## src/rtl/cxd2545_pkg.sv

```systemverilog
// Shared types and constants for the CXD2545 serial command link (CLK/DATA/XLAT/SENS).
package cxd2545_pkg;

  localparam int unsigned CXD_CLK_DIV     = 4;
  localparam int unsigned CXD_MAX_BITS    = 24;
  localparam int unsigned CXD_XLAT_LEN    = 4;
  localparam int unsigned CXD_SENS_DELAY  = 8;
  localparam int unsigned CXD_LEN_W       = 5;
  localparam int unsigned CXD_DEFAULT_LEN = 8;

  typedef enum logic [2:0] {
    ST_IDLE,
    ST_LOW,
    ST_HIGH,
    ST_LATCH,
    ST_SETTLE,
    ST_CAPTURE
  } cxd_state_e;

  // Registered pin bundle driven toward the DSP
  typedef struct packed {
    logic clk;
    logic data;
    logic xlat;
  } cxd_pins_t;

  localparam cxd_pins_t CXD_PINS_IDLE = '{clk: 1'b1, data: 1'b0, xlat: 1'b1};

  // SENS select nibble: the last four bits shifted out of a command word
  localparam logic [3:0] CXD_SEL_FOCUS     = 4'h0;
  localparam logic [3:0] CXD_SEL_TRACKING  = 4'h1;
  localparam logic [3:0] CXD_SEL_TRK_MODE  = 4'h2;
  localparam logic [3:0] CXD_SEL_SELECT    = 4'h3;
  localparam logic [3:0] CXD_SEL_AUTO_SEQ  = 4'h4;
  localparam logic [3:0] CXD_SEL_BLIND_BRK = 4'h5;
  localparam logic [3:0] CXD_SEL_KICK      = 4'h6;
  localparam logic [3:0] CXD_SEL_TRK_CNT   = 4'h7;
  localparam logic [3:0] CXD_SEL_MODE      = 4'h8;
  localparam logic [3:0] CXD_SEL_CLV       = 4'hE;

  // Effective frame length: zero means a default byte, oversize clamps to the word width
  function automatic int unsigned cxd_eff_len(input logic [CXD_LEN_W-1:0] len,
                                              input int unsigned max_bits);
    int unsigned n;
    n = (len == '0) ? CXD_DEFAULT_LEN : 32'(len);
    if (n > max_bits) n = max_bits;
    return n;
  endfunction

endpackage

```

## src/rtl/cxd2545_bit_timer.sv

```systemverilog
// Loadable down-counter; o_tc_c is high while the count sits at zero.
module cxd2545_bit_timer
  import cxd2545_pkg::*;
#(
  parameter int unsigned W = 4
) (
  input  logic         sclk,
  input  logic         rst_n,
  input  logic         i_load,
  input  logic [W-1:0] i_load_val,
  output logic         o_tc_c
);

  logic [W-1:0] r_cnt;

  always_ff @(posedge sclk or negedge rst_n) begin
    if (!rst_n) begin
      r_cnt <= '0;
    end else if (i_load) begin
      r_cnt <= i_load_val;
    end else if (r_cnt != '0) begin
      r_cnt <= r_cnt - W'(1);
    end
  end

  // Loading N-1 on entry makes the owning state last exactly N cycles
  assign o_tc_c = (r_cnt == '0);

endmodule

```

## src/rtl/cxd2545_cmd_tx.sv

```systemverilog
// CXD2545 serial command master: shifts a word out LSB first, pulses XLAT, then samples SENS.
module cxd2545_cmd_tx
  import cxd2545_pkg::*;
#(
  parameter int unsigned CLK_DIV    = CXD_CLK_DIV,
  parameter int unsigned MAX_BITS   = CXD_MAX_BITS,
  parameter int unsigned XLAT_LEN   = CXD_XLAT_LEN,
  parameter int unsigned SENS_DELAY = CXD_SENS_DELAY
) (
  input  logic                 sclk,
  input  logic                 rst_n,
  input  logic                 cmd_valid,
  output logic                 cmd_ready,
  input  logic [MAX_BITS-1:0]  cmd_data,
  input  logic [CXD_LEN_W-1:0] cmd_len,
  output logic                 busy,
  output logic                 sens_valid,
  output logic                 sens_value,
  output logic                 cx_clk,
  output logic                 cx_data,
  output logic                 cx_xlat,
  input  logic                 cx_sens
);

  localparam int unsigned TMR_MAX_A = (CLK_DIV > XLAT_LEN) ? CLK_DIV : XLAT_LEN;
  localparam int unsigned TMR_MAX   = (TMR_MAX_A > SENS_DELAY) ? TMR_MAX_A : SENS_DELAY;
  localparam int unsigned TMR_W     = (TMR_MAX > 1) ? $clog2(TMR_MAX) : 1;
  localparam int unsigned CNT_W     = $clog2(MAX_BITS + 1);

  cxd_state_e           r_state;
  cxd_state_e           w_next;
  logic [MAX_BITS-1:0]  r_shift;
  logic [CNT_W-1:0]     r_bits;
  logic                 r_cmd_ready;
  logic                 r_busy;
  logic                 r_sens_valid;
  logic                 r_sens_value;
  logic                 r_sens_meta;
  logic                 r_sens_sync;
  cxd_pins_t            r_pins;
  cxd_pins_t            w_pins;
  logic                 w_accept;
  logic                 w_tmr_load;
  logic [TMR_W-1:0]     w_tmr_val;
  logic                 w_tc;
  logic                 w_last_bit;
  logic                 w_shift_en;

  assign w_accept   = cmd_valid & r_cmd_ready;
  assign w_last_bit = (r_bits <= CNT_W'(1));
  assign w_shift_en = (r_state == ST_HIGH) && w_tc;

  cxd2545_bit_timer #(
    .W (TMR_W)
  ) u_timer (
    .sclk       (sclk),
    .rst_n      (rst_n),
    .i_load     (w_tmr_load),
    .i_load_val (w_tmr_val),
    .o_tc_c     (w_tc)
  );

  always_ff @(posedge sclk or negedge rst_n) begin
    if (!rst_n) begin
      r_state <= ST_IDLE;
    end else begin
      r_state <= w_next;
    end
  end

  // Next state, interval reload and the pin levels belonging to the current state
  always_comb begin
    w_next     = r_state;
    w_tmr_load = 1'b0;
    w_tmr_val  = '0;
    w_pins     = CXD_PINS_IDLE;
    unique case (r_state)
      ST_IDLE: begin
        if (w_accept) begin
          w_next     = ST_LOW;
          w_tmr_load = 1'b1;
          w_tmr_val  = TMR_W'(CLK_DIV - 1);
        end
      end
      ST_LOW: begin
        w_pins.clk  = 1'b0;
        w_pins.data = r_shift[0];
        if (w_tc) begin
          w_next     = ST_HIGH;
          w_tmr_load = 1'b1;
          w_tmr_val  = TMR_W'(CLK_DIV - 1);
        end
      end
      ST_HIGH: begin
        w_pins.data = r_shift[0];
        if (w_tc) begin
          w_tmr_load = 1'b1;
          if (w_last_bit) begin
            w_next    = ST_LATCH;
            w_tmr_val = TMR_W'(XLAT_LEN - 1);
          end else begin
            w_next    = ST_LOW;
            w_tmr_val = TMR_W'(CLK_DIV - 1);
          end
        end
      end
      ST_LATCH: begin
        w_pins.xlat = 1'b0;
        if (w_tc) begin
          w_next     = ST_SETTLE;
          w_tmr_load = 1'b1;
          w_tmr_val  = TMR_W'(SENS_DELAY - 1);
        end
      end
      ST_SETTLE: begin
        if (w_tc) begin
          w_next = ST_CAPTURE;
        end
      end
      ST_CAPTURE: begin
        w_next = ST_IDLE;
      end
      default: begin
        w_next = ST_IDLE;
      end
    endcase
  end

  // Command word and remaining-bit count
  always_ff @(posedge sclk or negedge rst_n) begin
    if (!rst_n) begin
      r_shift <= '0;
      r_bits  <= '0;
    end else if (w_accept) begin
      r_shift <= cmd_data;
      r_bits  <= CNT_W'(cxd_eff_len(cmd_len, MAX_BITS));
    end else if (w_shift_en) begin
      r_shift <= r_shift >> 1;
      r_bits  <= r_bits - CNT_W'(1);
    end
  end

  // SENS is asynchronous to sclk; the synchronizer runs regardless of state
  always_ff @(posedge sclk or negedge rst_n) begin
    if (!rst_n) begin
      r_sens_meta <= 1'b0;
      r_sens_sync <= 1'b0;
    end else begin
      r_sens_meta <= cx_sens;
      r_sens_sync <= r_sens_meta;
    end
  end

  // Output registers trail the state by one cycle so every pin is a clean flop output
  always_ff @(posedge sclk or negedge rst_n) begin
    if (!rst_n) begin
      r_pins       <= CXD_PINS_IDLE;
      r_cmd_ready  <= 1'b1;
      r_busy       <= 1'b0;
      r_sens_valid <= 1'b0;
      r_sens_value <= 1'b0;
    end else begin
      r_pins       <= w_pins;
      r_cmd_ready  <= (r_state == ST_IDLE) && !w_accept;
      r_busy       <= !((r_state == ST_IDLE) && !w_accept);
      r_sens_valid <= (r_state == ST_CAPTURE);
      if (r_state == ST_CAPTURE) begin
        r_sens_value <= r_sens_sync;
      end
    end
  end

  assign cmd_ready  = r_cmd_ready;
  assign busy       = r_busy;
  assign sens_valid = r_sens_valid;
  assign sens_value = r_sens_value;
  assign cx_clk     = r_pins.clk;
  assign cx_data    = r_pins.data;
  assign cx_xlat    = r_pins.xlat;

endmodule

```

## config.mk

```make
export PLATFORM = asap7
export DESIGN_NAME = cxd2545_cmd_tx
export DESIGN_NICKNAME = d
export VERILOG_FILES = /design/src/rtl/cxd2545_pkg.sv /design/src/rtl/cxd2545_bit_timer.sv /design/src/rtl/cxd2545_cmd_tx.sv
export SDC_FILE = /design/constraint.sdc
export NUM_CORES = 1
export LEC_CHECK = 0
export BUFFER_PORTS_ARGS = -buffer_cell BUFx2_ASAP7_75t_R
export CAP_MARGIN = 10
export CORE_MARGIN = 2
export CORE_UTILIZATION = 40
export CORNER = BC
export DETAILED_ROUTE_END_ITERATION = 8
export PLACE_DENSITY = 0.69
export SLEW_MARGIN = 20
export SYNTH_ARGS = -nofsm -noshare
export SYNTH_HDL_FRONTEND = slang
export SYNTH_SLANG_ARGS = --single-unit
```

## constraint.sdc

```tcl
# times in ps, capacitances in fF
create_clock -name sclk -period 310 [get_ports sclk]
set_input_delay 31 -clock sclk [delete_from_list [all_inputs] [get_ports sclk]]
set_output_delay 31 -clock sclk [all_outputs]
set_load 1 [all_outputs]
```

==> impl_results.md <==
- GR Layer Usage M3: 0.0758
- Fmax: 4100 MHz
- Hold Violations, Final: 0
- Worst-path fanout max: 18
- Static Leak: 19.2 nW
- Relative slew margins: 0.520
- Post-layout min period: 244 ps
- Gpl congestion: 0.558
- Nets@finish: 345
- Horiz. Die Dim: 13.1 um
- # H-tree levels: 2
- Setup Viol. Count Final: 0
- Die height: 13.1 um
- Worst hold path type: in -> reg
- Area growth from synthesis to layout: 19.3%
- Finished Core Util: 0.492
- Status: complete, no violations
- Arr. time, crit path: between 200 and 300 ps
- Maximum clock insertion buffer count: 2
- Die area: 173 um^2
- Crit start category: flop
- Total grt overflow: 0
- Vias in the first global route: roughly 2100
- Gate count of the mapped netlist: 230
- Gr busiest metal: M2
- Sum Neg Setup Slack: 0 ps
- Max incr delay on CP: 64 ps
- Drt via density: 6.07
- GR M4 Demand/Resource: 0.0162
- Ranking of synthesized cells by area: DFFASRHQNx1 (50%), OR3x1 (12%), OA211x2 (8.0%)
- Post-synth top cells: OR3x1 (47), DFFASRHQNx1 (44), INVx1 (39)
- CTS Root Cell: BUFx2
- Asr flop ratio synth: 1.00
- CP Cell Sequence: NAND3x2 -> OR4x1 -> BUFx3 -> OR3x1 -> OA211x2
- Pwr per Cell Area: 25500 nW/um^2
- Max VDD drop: approximately 0.0046 V
- Post-route ant nets: 0
- Cts bufs inserted: 5
- Port bufs: 39
- Largest net degree at the start of global routing: 53
- Ys flop type: DFFASRHQNx1
- First-pass GRT wire length: 1.01 mm
- Vias: 2294
- Sequential cell area fraction in the yosys report: 0.500
- First DRT Iteration DRCs: between 70 and 80
- Number of iterations in the first detailed-routing pass: 4
- WP data required: 348 ps
- Ports: 40
- Sink Count: 44
- Initial Util: 0.413
- RSZ-0062 raised after global routing: no
- Syn avg cell area: about 0.15 um^2
- Routed WL: between 600 and 700 um
- Avg WL per Cell: 1.61 um
- # rows: 33
- Post-synth design cell area: 33.4 um^2
- Final Non-Filler Cells: 378
- Dpl ws: around 72 ps
- Resize count post-CTS: 0
- Max-cap violations: 0
- Worst setup EP type: flop
- Synth Warn #: 1
- Post-route DRC: 0
- Crit Path Class: reg -> reg
- Top cell type's share of synthesized area: 0.500
- Final setup margin: 66.1 ps
- Hold WS: 5.63 ps
- Slew Viols, Final: 0
- # diodes: 0
- Worst Tran Pin Value: 154 ps
- Synth cell types: 31
- Share of post-route cells with drive strength above 1: 0.330
- CTS tree: built
- #FFs+latches synth: 44
- M2 usage: 0.0996
- Count leader, synth: OR3x1
- Final setup skew: 4.61 ps
- Gr usage total: 0.0434
- Dpl cells: 365
- Core ar.: 80.8 um^2
- DP HPWL: 426 um
- Final Cycle Share: 0.787
- CP max stage cell: DFFASRHQNx1
- CTS clock-pin slew for the worst setup and hold paths: slightly below 30 ps
- Worst-Skew Late Latency: 41 ps
- Synth area leader: DFFASRHQNx1
cell type report:
class / instances / area, um^2
flip-flops and latches: 44 / 16.7
tie cells: 44 / 1.92
inverters: 40 / 1.76
fillers: 454 / 41.0
repair buffers: 48 / 3.54
clock buffers: 5 / 0.365
clock inverters: 2 / 0.146
well taps: 66 / 1.92
multi-input cells: 129 / 13.5
sequential cells by signal, summed over array words and instances (netlist names):
name	count
busy	1
u_timer.r_cnt	3
cx_data	1
sens_valid	1
r_shift	24
sens_value	1
r_sens_meta	1
r_bits	5
cx_clk	1
r_sens_sync	1
cx_xlat	1
cmd_ready	1
r_state	3
routing by layer:
layer	part of all wire	up-vias	wire (um)
M3	0.45	104	272
M4	0.084	25	51
M7	0	-	0
M6	0	0	0
M2	0.41	1262	249
M1	-	903	-
M5	0.058	0	35
logic make-up (layout without fill, tap and decap cells):
| kind of cell | Yosys count | in the layout | share of synthesized area |
|---|---|---|---|
| and+or+nand+nor | 82 | 82 | 0.235 |
| buffers and inverters | 56 | 95 | 0.0957 |
| DFF | 44 | 44 | 0.500 |
| AOI/OAI and AO/OA | 43 | 43 | 0.149 |
| xor gates and xnor gates | 4 | 4 | 0.0192 |
| other | 1 | 44 | 0.00131 |
per-stage QoR:
step / total power, mW / cell area, um^2
final: 1.01 / 39.8
after global routing: 1.06 / 39.8
after CTS: 1.02 / 39.7
after detailed placement: 0.926 / 38.9
after global placement: 0.922 / 38.9
after floorplan: 0.878 / 35.3
cells in the final DEF, fill, tap and decap left out, types with 4 or more instances in the layout:
cell type / netlist / routed
AND3x1: 7 / 7
AND2x2: 7 / 7
AO21x1: 6 / 6
BUFx2: 10 / 50
OR3x1: 47 / 47
OAI21x1: 4 / 4
INVx1: 39 / 39
OR3x4: 7 / 7
DFFASRHQNx1: 44 / 44
OA211x2: 23 / 23
TIEHIx1: 1 / 44
report_power, final:
part / total, mW / switching [mW] / internal [mW] / leakage [nW]
clock: 0.0934 / 0.0678 / 0.0256 / 0.315
sequential: 0.419 / 0.0610 / 0.358 / 5.25
combinational: 0.502 / 0.228 / 0.274 / 13.7
worst max-delay path, delay by kind of cell (launching register included):
kind / cells / cell delay [ps]
and+or+nand+nor: 3 / 108
AOI/OAI and AO/OA: 1 / 28
DFF: 1 / 64
buffers and inverters: 1 / 34
path summary, 6_finish.rpt:
kind                                              start                 endpoint  slack, ps  cells after the start
max                        u_timer.r_cnt[0]$_DFFE_PN0P_  r_shift[17]$_DFFE_PN0P_         66                      5
max reg2reg                u_timer.r_cnt[0]$_DFFE_PN0P_  r_shift[17]$_DFFE_PN0P_         66                      5
max in group asynchronous                         rst_n      cmd_ready$_DFF_PN1_        239                      1
min reg2reg                       r_sens_meta$_DFF_PN0_    r_sens_sync$_DFF_PN0_         30                      1
min                                         cmd_data[3]   r_shift[3]$_DFFE_PN0P_          6                      2
min in group asynchronous                         rst_n    r_sens_meta$_DFF_PN0_         13                      1
timing repair:
| item | in CTS | in global routing |
|---|---|---|
| setup buffers | 0 | 0 |
| hold buffers | 4 | 2 |
| endpoints found under the hold margin | 3 | 2 |
(Power assumes the default switching activity.)
